$ cat src/rtl/shift_add_pkg.sv
// shift_add_pkg: FSM encodings and shared helpers for the shift-add scaler family.
package shift_add_pkg;
    typedef enum logic [1:0] {S_IDLE, S_ACC, S_DONE} state_t;

    function automatic int acc_width(input int width, input int nterms);
        return width + $clog2(nterms) + 1;
    endfunction

    // Helpers work on a 64-bit carrier so any block with acc width <= 64 can share them
    function automatic logic out_of_range(input logic signed [63:0] v, input int w);
        return v > ((64'sd1 <<< (w - 1)) - 64'sd1) || v < -(64'sd1 <<< (w - 1));
    endfunction

    function automatic logic signed [63:0] sat_clamp(input logic signed [63:0] v, input int w);
        logic signed [63:0] hi, lo;
        hi = (64'sd1 <<< (w - 1)) - 64'sd1;
        lo = -(64'sd1 <<< (w - 1));
        return v > hi ? hi : v < lo ? lo : v;
    endfunction
endpackage

$ cat src/rtl/shift_add_term.sv
// shift_add_term: one signed shift-add term (+/- x>>>shift, or 0 when disabled) at accumulator width.
module shift_add_term #(
    parameter int WIDTH = 32,
    parameter int SHW   = 5,
    parameter int AW    = 36
) (
    input  logic [WIDTH-1:0] x,
    input  logic [SHW-1:0]   shift,
    input  logic             sign,
    input  logic             en,
    output logic [AW-1:0]    term
);
    logic signed [AW-1:0] xe, sh;

    // Extending first keeps large shifts sign-filled to 0 / -1
    assign xe   = {{(AW - WIDTH){x[WIDTH-1]}}, x};
    assign sh   = xe >>> shift;
    assign term = !en ? '0 : sign ? -sh : sh;
endmodule

$ cat src/rtl/shift_add_scaler_seq.sv
// shift_add_scaler_seq: multi-cycle programmable shift-add scaler, one term per cycle,
// with guard-bit accumulation, optional saturation and valid/ready handshakes.
module shift_add_scaler_seq
    import shift_add_pkg::*;
#(
    parameter int WIDTH  = 32,
    parameter int NTERMS = 4,
    parameter int SHW    = 5,
    parameter int SAT    = 1
) (
    input  logic                  clk,
    input  logic                  rst,
    input  logic                  in_valid,
    output logic                  in_ready,
    input  logic [WIDTH-1:0]      data_i,
    input  logic [NTERMS*SHW-1:0] coef_shift_i,
    input  logic [NTERMS-1:0]     coef_sign_i,
    input  logic [NTERMS-1:0]     coef_en_i,
    output logic                  out_valid,
    input  logic                  out_ready,
    output logic [WIDTH-1:0]      data_o,
    output logic                  overflow_o
);
    localparam int AW = acc_width(WIDTH, NTERMS);
    localparam int IW = NTERMS > 1 ? $clog2(NTERMS) : 1;

    state_t                state;
    logic [WIDTH-1:0]      x_r;
    logic [NTERMS*SHW-1:0] shift_r;
    logic [NTERMS-1:0]     sign_r, en_r;
    logic [IW-1:0]         idx;
    logic signed [AW-1:0]  acc, acc_nxt;
    logic [AW-1:0]         term;
    logic signed [63:0]    acc_ext, sat_v;
    logic [WIDTH-1:0]      fit_d;
    logic                  ovf_d;

    shift_add_term #(.WIDTH(WIDTH), .SHW(SHW), .AW(AW)) u_term (
        .x    (x_r),
        .shift(shift_r[idx*SHW +: SHW]),
        .sign (sign_r[idx]),
        .en   (en_r[idx]),
        .term (term)
    );

    assign acc_nxt  = acc + $signed(term);
    assign acc_ext  = 64'(acc_nxt);
    assign sat_v    = sat_clamp(acc_ext, WIDTH);
    assign ovf_d    = out_of_range(acc_ext, WIDTH);
    assign fit_d    = SAT != 0 ? WIDTH'(sat_v) : WIDTH'(acc_nxt);
    assign in_ready = state == S_IDLE;

    always_ff @(posedge clk or negedge rst) begin
        if (!rst) begin
            state      <= S_IDLE;
            x_r        <= '0;
            shift_r    <= '0;
            sign_r     <= '0;
            en_r       <= '0;
            idx        <= '0;
            acc        <= '0;
            out_valid  <= 1'b0;
            data_o     <= '0;
            overflow_o <= 1'b0;
        end else begin
            case (state)
                S_IDLE: if (in_valid) begin
                    x_r     <= data_i;
                    shift_r <= coef_shift_i;
                    sign_r  <= coef_sign_i;
                    en_r    <= coef_en_i;
                    acc     <= '0;
                    idx     <= '0;
                    state   <= S_ACC;
                end
                S_ACC: begin
                    acc <= acc_nxt;
                    idx <= idx + IW'(1);
                    if (idx == IW'(NTERMS - 1)) begin
                        data_o     <= fit_d;
                        overflow_o <= ovf_d;
                        out_valid  <= 1'b1;
                        state      <= S_DONE;
                    end
                end
                S_DONE: if (out_ready) begin
                    out_valid <= 1'b0;
                    state     <= S_IDLE;
                end
                default: state <= S_IDLE;
            endcase
        end
    end
endmodule

$ cat config.mk
export PLATFORM = ihp-sg13g2
export DESIGN_NAME = shift_add_scaler_seq
export DESIGN_NICKNAME = d
export VERILOG_FILES = /design/src/rtl/shift_add_pkg.sv /design/src/rtl/shift_add_term.sv /design/src/rtl/shift_add_scaler_seq.sv
export SDC_FILE = /design/constraint.sdc
export NUM_CORES = 1
export LEC_CHECK = 0
export ABC_CLOCK_PERIOD_IN_PS = 6100
export BUFFER_PORTS_ARGS = -buffer_cell sg13g2_buf_2
export CAP_MARGIN = 25
export CORE_MARGIN = 22
export CORE_UTILIZATION = 42
export CTS_BUF_LIST = sg13g2_buf_2 sg13g2_buf_4 sg13g2_buf_8
export DETAILED_ROUTE_END_ITERATION = 16
export GPL_TIMING_DRIVEN = 0
export PLACE_DENSITY = 0.67
export SLEW_MARGIN = 20
export SYNTH_ARGS = -nofsm -noshare
export SYNTH_HDL_FRONTEND = slang
export SYNTH_SLANG_ARGS = --single-unit
$ cat constraint.sdc
create_clock -name clk -period 6.1 [get_ports clk]
set_input_delay 0.305 -clock clk [delete_from_list [all_inputs] [get_ports clk]]
set_output_delay 0.305 -clock clk [all_outputs]
set_load 0.1 [all_outputs]
$ cat ihp-sg13g2_excerpts/config.mk
# Excerpt of ihp-sg13g2/config.mk
# A value set with ?= is a default, which the design's own settings replace.
export DONT_USE_CELLS += \
sg13g2_lgcp_1 \
sg13g2_sighold \
sg13g2_slgcp_1 \
sg13g2_dfrbp_2
export MIN_ROUTING_LAYER    ?= Metal2
export MAX_ROUTING_LAYER    ?= Metal5
$ cat ihp-sg13g2_excerpts/tech.lef
# Excerpt of ihp-sg13g2/lef/sg13g2_tech.lef
LAYER Metal1
  TYPE ROUTING ;
  DIRECTION HORIZONTAL ;
  PITCH 0.42 ;
  WIDTH 0.16 ;
END Metal1
LAYER Metal2
  TYPE ROUTING ;
  DIRECTION VERTICAL ;
  PITCH 0.48 ;
  WIDTH 0.20 ;
END Metal2
LAYER Metal3
  TYPE ROUTING ;
  DIRECTION HORIZONTAL ;
  PITCH 0.42 ;
  WIDTH 0.20 ;
END Metal3
LAYER Metal4
  TYPE ROUTING ;
  DIRECTION VERTICAL ;
  PITCH 0.48 ;
  WIDTH 0.20 ;
END Metal4
LAYER Metal5
  TYPE ROUTING ;
  DIRECTION HORIZONTAL ;
  PITCH 0.42 ;
  WIDTH 0.20 ;
END Metal5
# Excerpt of ihp-sg13g2/lef/sg13g2_stdcell.lef
SITE CoreSite
  CLASS CORE ;
  SIZE 0.48 BY 3.78 ;
END CoreSite
$ cat ihp-sg13g2_excerpts/setRC.tcl
# Excerpt of ihp-sg13g2/setRC.tcl
# kohm/um and pF/um, for estimates until the routed wires are extracted.
set_layer_rc -layer Metal2 -resistance 2.53519E-03 -capacitance 1.69121E-04
set_layer_rc -layer Metal3 -resistance 1.54329E-03 -capacitance 1.82832E-04
set_layer_rc -layer Metal4 -resistance 6.31424E-04 -capacitance 1.66454E-04
set_layer_rc -layer Metal5 -resistance 6.84051E-04 -capacitance 8.57431E-05
set_wire_rc -signal -resistance 2.07259E-03 -capacitance 1.73072E-04
set_wire_rc -clock -resistance 2.48603E-03 -capacitance 1.44812E-04
$ cat ihp-sg13g2_excerpts/cells.lib
/* Excerpt of the cell library that the flow read, with its values unchanged. It holds, for a
   selection of cell families, the type with the most total area after synthesis of run 1. It also
   covers part of the worst setup path after synthesis of run 1. Delay tables are given for some
   arcs of that path. Of an arc's conditions, only those that set its delay on the path are kept.
   Everything else is left out. */
/* ihp-sg13g2/lib/sg13g2_stdcell_typ_1p20V_25C.lib */
library (sg13g2_stdcell_typ_1p20V_25C) {
  delay_model : table_lookup;
  capacitive_load_unit (1,pf);
  leakage_power_unit : "1pW";
  time_unit : "1ns";
  voltage_unit : "1V";
  nom_temperature : 25;
  nom_voltage : 1.2;
  operating_conditions (sg13g2_stdcell_typ_1p20V_25C) {
    process : 1;
    temperature : 25;
    voltage : 1.2;
  }
  lu_table_template (TIMING_DELAY_7x7ds1) {
    variable_1 : input_net_transition;
    variable_2 : total_output_net_capacitance;
  }
  cell (sg13g2_a21o_1) {
    area : 12.7008;
    pin (X) {
      direction : "output";
      function : "((A1*A2)+B1)";
      timing () {
        related_pin : "A2";
        timing_sense : positive_unate;
        timing_type : combinational;
        when : "!B1";
        cell_fall (TIMING_DELAY_7x7ds1) {
          index_1 ("0.0186, 0.0966, 0.174, 0.3294, 0.6408, 1.263, 2.5074");
          index_2 ("0.001, 0.0234, 0.039, 0.0648, 0.108, 0.18, 0.3");
          values ( \
            "0.100553, 0.165033, 0.201213, 0.259171, 0.355489, 0.515701, 0.782203", \
            "0.131804, 0.196942, 0.23306, 0.291116, 0.387456, 0.548023, 0.814058", \
            "0.153553, 0.220067, 0.256482, 0.31468, 0.411171, 0.57123, 0.837844", \
            "0.18601, 0.25557, 0.292401, 0.350942, 0.447564, 0.607951, 0.87445", \
            "0.229472, 0.306266, 0.343796, 0.40263, 0.499519, 0.660145, 0.926723", \
            "0.282862, 0.371853, 0.412092, 0.472445, 0.56862, 0.728643, 0.996356", \
            "0.351107, 0.459021, 0.503041, 0.567354, 0.664991, 0.826321, 1.09324" \
          );
        }
      }
    }
    pin (A1) {
      direction : "input";
      capacitance : 0.00271758;
    }
    pin (A2) {
      direction : "input";
      capacitance : 0.00280734;
    }
    pin (B1) {
      direction : "input";
      capacitance : 0.00263163;
    }
  }
  cell (sg13g2_buf_8) {
    area : 23.5872;
    pin (X) {
      direction : "output";
      function : "A";
      timing () {
        related_pin : "A";
        timing_sense : positive_unate;
        timing_type : combinational;
        cell_fall (TIMING_DELAY_7x7ds1) {
          index_1 ("0.0186, 0.0966, 0.174, 0.3294, 0.6408, 1.263, 2.5074");
          index_2 ("0.001, 0.1872, 0.312, 0.5184, 0.864, 1.44, 2.4");
          values ( \
            "0.0630408, 0.128584, 0.164302, 0.222447, 0.319423, 0.480942, 0.749679", \
            "0.100198, 0.166951, 0.202729, 0.260967, 0.357986, 0.519298, 0.787991", \
            "0.124937, 0.193854, 0.229647, 0.287936, 0.384826, 0.546217, 0.814808", \
            "0.160674, 0.234479, 0.270332, 0.328381, 0.425315, 0.58644, 0.855168", \
            "0.209615, 0.292884, 0.329405, 0.386781, 0.483137, 0.643491, 0.912004", \
            "0.270826, 0.368124, 0.405768, 0.465241, 0.5607, 0.720198, 0.98756", \
            "0.347584, 0.465706, 0.509064, 0.569767, 0.666411, 0.82741, 1.09411" \
          );
        }
      }
    }
    pin (A) {
      direction : "input";
      capacitance : 0.00856578;
    }
  }
  cell (sg13g2_dfrbpq_1) {
    area : 48.9888;
    cell_leakage_power : 510.516;
    pin (Q) {
      direction : "output";
      function : "IQ";
    }
    pin (CLK) {
      direction : "input";
      capacitance : 0.00276968;
    }
    pin (D) {
      direction : "input";
      capacitance : 0.00141962;
    }
    pin (RESET_B) {
      direction : "input";
      capacitance : 0.00508666;
    }
    ff (IQ,IQN) {
      clear : "RESET_B'";
      clocked_on : "CLK";
      next_state : "D";
    }
  }
  cell (sg13g2_mux4_1) {
    area : 38.1024;
    cell_leakage_power : 464.975;
    pin (X) {
      direction : "output";
      function : "(A0*(!S0*!S1))+(A1*(S0*!S1))+(A2*(!S0*S1))+(A3*(S0*S1))";
    }
    pin (A0) {
      direction : "input";
      capacitance : 0.0027824;
    }
    pin (A1) {
      direction : "input";
      capacitance : 0.00275974;
    }
    pin (A2) {
      direction : "input";
      capacitance : 0.00278105;
    }
    pin (A3) {
      direction : "input";
      capacitance : 0.00284281;
    }
    pin (S0) {
      direction : "input";
      capacitance : 0.00824878;
    }
    pin (S1) {
      direction : "input";
      capacitance : 0.00501805;
    }
  }
  cell (sg13g2_nor2_1) {
    area : 7.2576;
    cell_leakage_power : 82.9235;
    pin (Y) {
      direction : "output";
      function : "!(A+B)";
    }
    pin (A) {
      direction : "input";
      capacitance : 0.00304068;
    }
    pin (B) {
      direction : "input";
      capacitance : 0.00291906;
    }
  }
  cell (sg13g2_nor4_2) {
    area : 21.7728;
    pin (Y) {
      direction : "output";
      function : "!(A+B+C+D)";
      timing () {
        related_pin : "B";
        timing_sense : negative_unate;
        timing_type : combinational;
        cell_rise (TIMING_DELAY_7x7ds1) {
          index_1 ("0.0186, 0.0966, 0.174, 0.3294, 0.6408, 1.263, 2.5074");
          index_2 ("0.001, 0.0468, 0.078, 0.1296, 0.216, 0.36, 0.6");
          values ( \
            "0.106402, 0.381209, 0.565723, 0.870422, 1.38039, 2.23012, 3.64633", \
            "0.131772, 0.407908, 0.592791, 0.898184, 1.40872, 2.25888, 3.6756", \
            "0.148284, 0.429142, 0.614416, 0.91995, 1.43094, 2.28123, 3.69725", \
            "0.171035, 0.469407, 0.655678, 0.961455, 1.47611, 2.32276, 3.73989", \
            "0.198486, 0.541047, 0.735455, 1.04524, 1.55715, 2.40812, 3.82583", \
            "0.229612, 0.652975, 0.869757, 1.19948, 1.724, 2.5772, 3.99471", \
            "0.283305, 0.82364, 1.08197, 1.45514, 2.02385, 2.90841, 4.33699" \
          );
        }
      }
    }
    pin (A) {
      direction : "input";
      capacitance : 0.00575888;
    }
    pin (B) {
      direction : "input";
      capacitance : 0.00571716;
    }
    pin (C) {
      direction : "input";
      capacitance : 0.00567206;
    }
    pin (D) {
      direction : "input";
      capacitance : 0.00553397;
    }
  }
  cell (sg13g2_o21ai_1) {
    area : 9.072;
    cell_leakage_power : 126.64;
    pin (Y) {
      direction : "output";
      function : "!((A1+A2)*B1)";
    }
    pin (A1) {
      direction : "input";
      capacitance : 0.00337155;
    }
    pin (A2) {
      direction : "input";
      capacitance : 0.0033406;
    }
    pin (B1) {
      direction : "input";
      capacitance : 0.00320963;
    }
  }
  cell (sg13g2_xnor2_1) {
    area : 14.5152;
    cell_leakage_power : 194.767;
    pin (Y) {
      direction : "output";
      function : "!(A^B)";
    }
    pin (A) {
      direction : "input";
      capacitance : 0.00562179;
    }
    pin (B) {
      direction : "input";
      capacitance : 0.00508831;
    }
  }
}
Cells and area after synthesis of run 1, for the excerpt's cell types --
Instances and area:
- dfrbpq_1 | number 133, area 6515.5 µm²
- mux4_1 | number 54, area 2057.5 µm²
- o21ai_1 | number 122, area 1106.8 µm²
- xnor2_1 | number 64, area 929.0 µm²
- nor2_1 | number 105, area 762.0 µm²
- a21o_1 | number 32, area 406.4 µm²
- buf_8 | number 9, area 212.3 µm²
- nor4_2 | number 4, area 87.1 µm²
- other types (25) | number 839, area 8474.5 µm²
- all cells | number 1362, area 20551.1 µm²

Cell delays on the worst setup path before layout of run 1 --
Ideal clock, no wire load.
Launch: path type register to register, launch clock arrival 0.0000 ns
Arc by arc:
- dfrbpq_1 | pins CLK to Q, edges rise to fall, slew at the input 0.0000 ns, load capacitance 0.0151 pF, cell delay 0.1798 ns, output arrival 0.1798 ns
- buf_8 | pins A to X, edges fall to fall, slew at the input 0.0549 ns, load capacitance 0.0511 pF, cell delay 0.0981 ns, output arrival 0.2779 ns
- mux4_1 | pins S0 to X, edges fall to rise, slew at the input 0.0355 ns, load capacitance 0.0087 pF, cell delay 0.2116 ns, output arrival 0.4895 ns
- buf_8 | pins A to X, edges rise to rise, slew at the input 0.0570 ns, load capacitance 0.0589 pF, cell delay 0.0973 ns, output arrival 0.5869 ns
- buf_4 | pins A to X, edges rise to rise, slew at the input 0.0438 ns, load capacitance 0.0496 pF, cell delay 0.1242 ns, output arrival 0.7111 ns
- buf_4 | pins A to X, edges rise to rise, slew at the input 0.0659 ns, load capacitance 0.0523 pF, cell delay 0.1384 ns, output arrival 0.8495 ns
- buf_8 | pins A to X, edges rise to rise, slew at the input 0.0689 ns, load capacitance 0.0698 pF, cell delay 0.1074 ns, output arrival 0.9569 ns
- mux2_1 | pins S to X, edges rise to fall, slew at the input 0.0494 ns, load capacitance 0.0028 pF, cell delay 0.1570 ns, output arrival 1.1139 ns
- a21o_1 | pins A2 to X, edges fall to fall, slew at the input 0.0351 ns, load capacitance 0.0085 pF, cell delay 0.1288 ns, output arrival 1.2427 ns
- or4_1 | pins B to X, edges fall to fall, slew at the input 0.0435 ns, load capacitance 0.0036 pF, cell delay 0.1997 ns, output arrival 1.4424 ns
- buf_4 | pins A to X, edges fall to fall, slew at the input 0.0440 ns, load capacitance 0.0144 pF, cell delay 0.0840 ns, output arrival 1.5264 ns
- nor3_2 | pins A to Y, edges fall to rise, slew at the input 0.0270 ns, load capacitance 0.0310 pF, cell delay 0.2067 ns, output arrival 1.7331 ns
- [8 not listed]
- o21ai_1 | pins A1 to Y, edges rise to fall, slew at the input 0.0592 ns, load capacitance 0.0120 pF, cell delay 0.1091 ns, output arrival 2.9182 ns
- a221oi_1 | pins B2 to Y, edges fall to rise, slew at the input 0.0912 ns, load capacitance 0.0027 pF, cell delay 0.1492 ns, output arrival 3.0673 ns
- buf_2 | pins A to X, edges rise to rise, slew at the input 0.1062 ns, load capacitance 0.0150 pF, cell delay 0.1183 ns, output arrival 3.1856 ns
- nor4_1 | pins B to Y, edges rise to fall, slew at the input 0.0452 ns, load capacitance 0.0056 pF, cell delay 0.0533 ns, output arrival 3.2389 ns
- or4_1 | pins A to X, edges fall to fall, slew at the input 0.0564 ns, load capacitance 0.0036 pF, cell delay 0.2089 ns, output arrival 3.4478 ns
- buf_4 | pins A to X, edges fall to fall, slew at the input 0.0439 ns, load capacitance 0.0248 pF, cell delay 0.0911 ns, output arrival 3.5390 ns
- nor3_2 | pins A to Y, edges fall to rise, slew at the input 0.0344 ns, load capacitance 0.0119 pF, cell delay 0.1238 ns, output arrival 3.6627 ns
- a221oi_1 | pins A1 to Y, edges rise to fall, slew at the input 0.1222 ns, load capacitance 0.0057 pF, cell delay 0.1189 ns, output arrival 3.7816 ns
- nor4_2 | pins B to Y, edges fall to rise, slew at the input 0.1044 ns, load capacitance 0.0320 pF, cell delay 0.3210 ns, output arrival 4.1026 ns
- buf_8 | pins A to X, edges rise to rise, slew at the input 0.3258 ns, load capacitance 0.0346 pF, cell delay 0.1676 ns, output arrival 4.2701 ns
- o21ai_1 | pins A1 to Y, edges rise to fall, slew at the input 0.0441 ns, load capacitance 0.0030 pF, cell delay 0.0636 ns, output arrival 4.3338 ns
- a22oi_1 | pins B2 to Y, edges fall to rise, slew at the input 0.0463 ns, load capacitance 0.0014 pF, cell delay 0.0612 ns, output arrival 4.3950 ns
End of the path: arrival 4.3950 ns, data required time 5.9719 ns, slack 1.5769 ns

==> results.toml, run 1 <==
[synth]
avgSynthCellArea_sq_um = 15.09
synthesis.area_sq_um = 20550
yosysTopAreaCell = "dfrbpq_1"
synthTopCellsByCount = "133 x dfrbpq_1, 130 x inv_1, 122 x o21ai_1, 111 x mux2_1, 105 x nor2_1"
ys_types = 33
synth_nets = 1426
synthTopCellsByArea = "dfrbpq_1 32%, mux4_1 10%, mux2_1 9.8%"
syn_inst = 1362
ys_seq_area_share_pct = 31.70
synth_top_area_share_pct = 31.70
yosys_warnings = 1
yosys_register_bits = 133
synth_ff_type = "dfrbpq_1"
yosysMostFrequentCell = "dfrbpq_1"

[floorplan]
die_area_sq_um = 70340
io_pins = 99
die_h_um = 265.2
dieWidth_um = 265.2
row_count = 58
core_area_sq_um = 48410
nWellTaps = 0
floorplan.initialDensity_pct = 42.46

[grt]
overflow = 0
grt_pass1_wl_um = 74080
grt_pass1_vias = 10960
grt_start_max_net_pins = 17
grtUsageTotal_pct = 9.044
antenna_found_initial = 0

[drt]
vias = 10960
final_antenna_net_count = 0
dr.pass1.iters = 4
detail_route.wl_per_cell_um = 29.71
drc_errors = 0
viasPerCell = 6.660
drt_iter0_drc = 607
wl_um = 48880

[clock_network]
cts.sinks = 133
root_buffer = "buf_8"
clk-insertion-delay-late_ps = 310
ctsHoldBuffers = 0
path_clk_slew_ps = 30
cts_made_buffers = 49
cts_buffer_depth = 3
cts_tree = "built"
htree_levels = 5

[setup_path]
slowest_stage = "o21ai_1"
r2r-end = "data_o[23]$_DFFE_PN0P_"
r2r_cells = 41
endpoint_kind = "flop"
critPathMostFrequentCell = "buf_2"
critPathLaunchType = "flop"
crit_type = "flop to flop"
cpPeakStageDelay_ps = 220
required_ps = 6270
timing.rr.start = "idx[1]$_DFFE_PN0P_"
rrSetupSlack_ps = 340
cp_max_fo = 8
arrival_ps = 5930

[timing]
fin_worst_skew_ps = 9.604
setup_viol_count_final = 0
drv_fanout = 1
tightest_slew_ps = 427.5
fin_setup_tns_ps = 0
finalCritPeriodShare_pct = 94.39
rsz0062_at_grt = "false"
finalHoldViolCount = 0
fmax_mhz = 173.7
post-route-min-period_ps = 5758
max-slew-margin-rel_pct = 82.95
maxSlewViolCount = 0

[layout]
nets = 1706
final_cell_area_sq_um = 23820
syn_to_final_growth_pct = 15.92
post-route-util_pct = 49.22
num_antenna_cells = 0
drive_above_1_share_pct = 14.71

[flow_run]
cap_violations = 0

[min_path]
hold_path_class = "input pin to flop"
holdPathEnd = "out_valid$_DFFE_PN0P_"
hold_path_depth = 2
worstHoldStart = "out_ready"

[place]
portBuffers = 98
hpwl_um = 38500
gp_congestion = 0.5427
dpl_cell_area_sq_um = 22200

[outcome]
status = "complete, but fails checks"
failed_checks = "max-fanout violations"
==> logic make-up after synthesis <==
group                  after synthesis  share of synthesized area, %
multiplexers                       165                         19.81
buffers and inverters              269                         9.588
flip-flops                         133                         31.70
AND/OR/NAND/NOR                    409                         17.78
AO/OA/AOI/OAI                      299                         14.97
XOR/XNOR                            87                         6.145
==> registers in the layout (all words and copies together), names as in the netlist <==
name and count:
acc 35, data_o 32, en_r 4, idx 2
out_valid 1, overflow_o 1, shift_r 20, sign_r 4
state 2, x_r 32
==> per-stage QoR <==
step | setup WS (ps) | hold slack, ps | instances
global placement | 509.7 | 284.0 | 1460
global route | 1.716 | 121.2 | 1645
floorplan | 1577 | 271.3 | 1362
CTS | 8.124 | 119.8 | 1630
detailed placement | -1284 | 287.8 | 1565
finish | 342.2 | 144.2 | 1645
==> critical path, delay by kind of cell (launching register included) <==
family                 cells  cell delay (ps)
AO/OA/AOI/OAI              9             1340
XOR/XNOR                   1              130
buffers and inverters     20             2440
flip-flops                 1              170
multiplexers               3              530
AND/OR/NAND/NOR            8             1000
==> per-layer routing <==
layer,track usage [%],wire (um),share of wire (%)
Metal2,21.58,23350,48
Metal3,15.04,22820,47
Metal4,0.2560,2678,5.5
Metal5,0,21,0.043
==> layout by cell type (no fill, tap or decap), types with 54 or more instances in the layout <==
master	instances
mux4_1	54
dfrbpq_1	132
o21ai_1	122
a21oi_1	57
nor2_1	103
xnor2_1	64
inv_1	135
mux2_1	110
nand2_1	84
buf_2	137
a22oi_1	63
buf_1	200
buf_8	61
==> worst max-delay path by stage <==
stage,from,cells past startpoint,to
floorplan,idx[0]$_DFFE_PN0P_,31,data_o[28]$_DFFE_PN0P_
global placement,idx[0]$_DFFE_PN0P_,32,data_o[3]$_DFFE_PN0P_
detailed placement,idx[0]$_DFFE_PN0P_,39,data_o[23]$_DFFE_PN0P_
CTS,idx[0]$_DFFE_PN0P_,40,data_o[23]$_DFFE_PN0P_
global route,idx[0]$_DFFE_PN0P_,42,data_o[9]$_DFFE_PN0P_
finish,idx[1]$_DFFE_PN0P_,41,data_o[23]$_DFFE_PN0P_
==> cell type report <==
cell class	instances	area (sq um)
fillers	2844	24580
multi-input cells	960	12160
flip-flops and latches	133	6517
repair buffers	229	1987
plain buffers	139	1266
clock buffers	49	1156
inverters	130	707.6
clock inverters	5	27.22
==> timing repair <==
action	CTS	global route
resized for setup	18	32
setup buffers	11	15
pin swaps	9	18
endpoints found under the setup margin	42	37
cloned	0	0
hold endpoints to repair	0	0
Power of run 1 is not shown: default switching activity piles up to over one toggle a cycle in this logic, so the estimate is an artifact.
==> run 2: changes to the inputs <==
- CELL_PAD_IN_SITES_DETAIL_PLACEMENT: not set -> 2
- CELL_PAD_IN_SITES_GLOBAL_PLACEMENT: not set -> 2
- CORE_UTILIZATION: 42 -> 41
- PLACE_DENSITY: 0.67 -> 0.91
==> run 2 against run 1 <==
  * The run still ends with max-fanout violations unresolved
  * Clock skew grew 2.1 ps
  * Worst hold slack lost 6.0 ps
  * Setup slack lost 180 ps
  * Final area is 0.97% higher
  * Die area rose by 2.0%
  * Sequential cell count is the same
  * Via count is 7.5% higher
  * Critical path type unchanged
  * Critical endpoint is now data_o[20]$_DFFE_PN0P_
==> results.toml, run 2 (synthesis results as in run 1) <==
[layout]
syn_to_final_growth_pct = 17.05
layout_common_cells = "222 x buf_1, 145 x buf_2, 135 x inv_1"
regMostFlops = "acc"
num_antenna_cells = 0
drive_above_1_share_pct = 15.30
nets = 1734
final_common_cell = "buf_1"
top_regs = "acc: 35 flops, data_o: 32 flops, x_r: 32 flops"
fillerInstances = 3265
fin_cells = 1673
largest_reg_flops = 35

[drt]
dr.pass1.iters = 4
final_antenna_net_count = 0
viasPerCell = 7.039
drc_errors = 0
drt_iter0_drc = 941
vias = 11780
wl_metal2_um = 34400
wl_metal3_um = 26800
detail_route.wl_per_cell_um = 38.66
dr_wl_metal4_um = 3450
wl_um = 64680

[setup_path]
slowest_stage = "mux4_1"
r2r-end = "data_o[20]$_DFFE_PN0P_"
crit_type = "flop to flop"
timing.rr.start = "idx[0]$_DFFE_PN0P_"
rrSetupSlack_ps = 160
required_ps = 6280
critPathLaunchType = "flop"
cp_max_fo = 8
cpPeakStageDelay_ps = 250
endpoint_kind = "flop"
arrival_ps = 6120
r2r_cells = 39

[floorplan]
dieWidth_um = 267.9
row_count = 59
core_area_sq_um = 49890
die_area_sq_um = 71770
die_h_um = 267.9
floorplan.initialDensity_pct = 41.20
nWellTaps = 0
io_pins = 99

[place]
portBuffers = 98
dp_slack_ps = -1242
gp_congestion = 0.5390
hpwl_um = 47240
dp.cells = 1564

[timing]
tightest_slew_ps = 447.3
setup_viol_count_final = 0
finalHoldViolCount = 0
finalCritPeriodShare_pct = 97.41
setup_slack_ps = 157.9
max-slew-margin-rel_pct = 82.16
fmax_mhz = 168.3
drv_fanout = 1
maxSlewViolCount = 0
post-route-min-period_ps = 5942
fin_worst_skew_ps = 11.70

[grt]
grt_pass1_vias = 11970
overflow = 0
grtUsageTotal_pct = 11.28
grt_start_max_net_pins = 17
grt_pass1_wl_um = 93170
antenna_found_initial = 0

[clock_network]
htree_levels = 5
cts.sinks = 133
cts_tree = "built"
clk-insertion-delay-late_ps = 310
cts_made_buffers = 49
cts_buffer_depth = 3
path_clk_slew_ps = 30
root_buffer = "buf_8"
ctsHoldBuffers = 0

[outcome]
status = "complete, but fails checks"
failed_checks = "max-fanout violations"

[min_path]
hold_path_class = "input pin to flop"
worstHoldStart = "out_ready"
hold_path_depth = 2
holdPathEnd = "out_valid$_DFFE_PN0P_"

[flow_run]
cap_violations = 0
-- run 2: cell types whose count changed in the layout (fill, tap and decap cells not counted), sizes merged --
cell	previous run	this run
buf	417	445
-- run 2: layout make-up --
type / instances / area, sq um / area share [%]
Multi-Input combinational cell: 960 / 12190 / 50.68
Clock buffer: 49 / 1156 / 4.804
Clock inverter: 5 / 27.22 / 0.1131
Buffer: 138 / 1259 / 5.234
Inverter: 130 / 707.6 / 2.941
Timing Repair Buffer: 258 / 2197 / 9.133
Sequential cell: 133 / 6517 / 27.09
-- run 2: repair_timing --
item,4_1_cts,5_1_grt
resized for setup,29,32
setup buffers,16,40
pin swaps,11,34
endpoints found under the setup margin,42,38
-- run 2: critical path, delay by kind of cell, from the launching register on --
kind | cells | cell delay [ps]
mux | 3 | 660
flops | 1 | 200
compound gates | 12 | 1620
simple gates | 8 | 1360
buf+inv | 16 | 1970
-- run 2: how the worst max path moves through the flow --
stage	from	endpoint	slack [ps]	cells after the start
CTS	idx[0]$_DFFE_PN0P_	data_o[10]$_DFFE_PN0P_	0.5	40
floorplan	idx[0]$_DFFE_PN0P_	data_o[28]$_DFFE_PN0P_	1580	31
global placement	idx[0]$_DFFE_PN0P_	data_o[3]$_DFFE_PN0P_	420	32
global route	idx[0]$_DFFE_PN0P_	data_o[10]$_DFFE_PN0P_	-130	40
detailed placement	idx[0]$_DFFE_PN0P_	data_o[10]$_DFFE_PN0P_	-1240	41
finish	idx[0]$_DFFE_PN0P_	data_o[20]$_DFFE_PN0P_	160	39
-- run 2: metrics by stage --
step                      TNS [ps]  hold WS [ps]  instance area (sq um)  util [%]
final                            0         138.2                  24060     48.23
after global routing         -2256         91.93                  24060     48.23
after CTS                        0         114.8                  23630     47.37
after detailed placement    -41470         289.5                  22200     44.50
after global placement           0         284.4                  21440     42.98
after floorplan                  0         271.3                  20550         -
-- run 2: per-layer routing --
layer,GRT usage (%),vias to the layer above,part of all wire [%]
Metal5,0,-,0.042
Metal4,0.6498,6,5.3
Metal3,16.80,438,41
Metal2,29.09,5788,53
Metal1,-,5545,-
Power of run 2 is left out for the same reason.
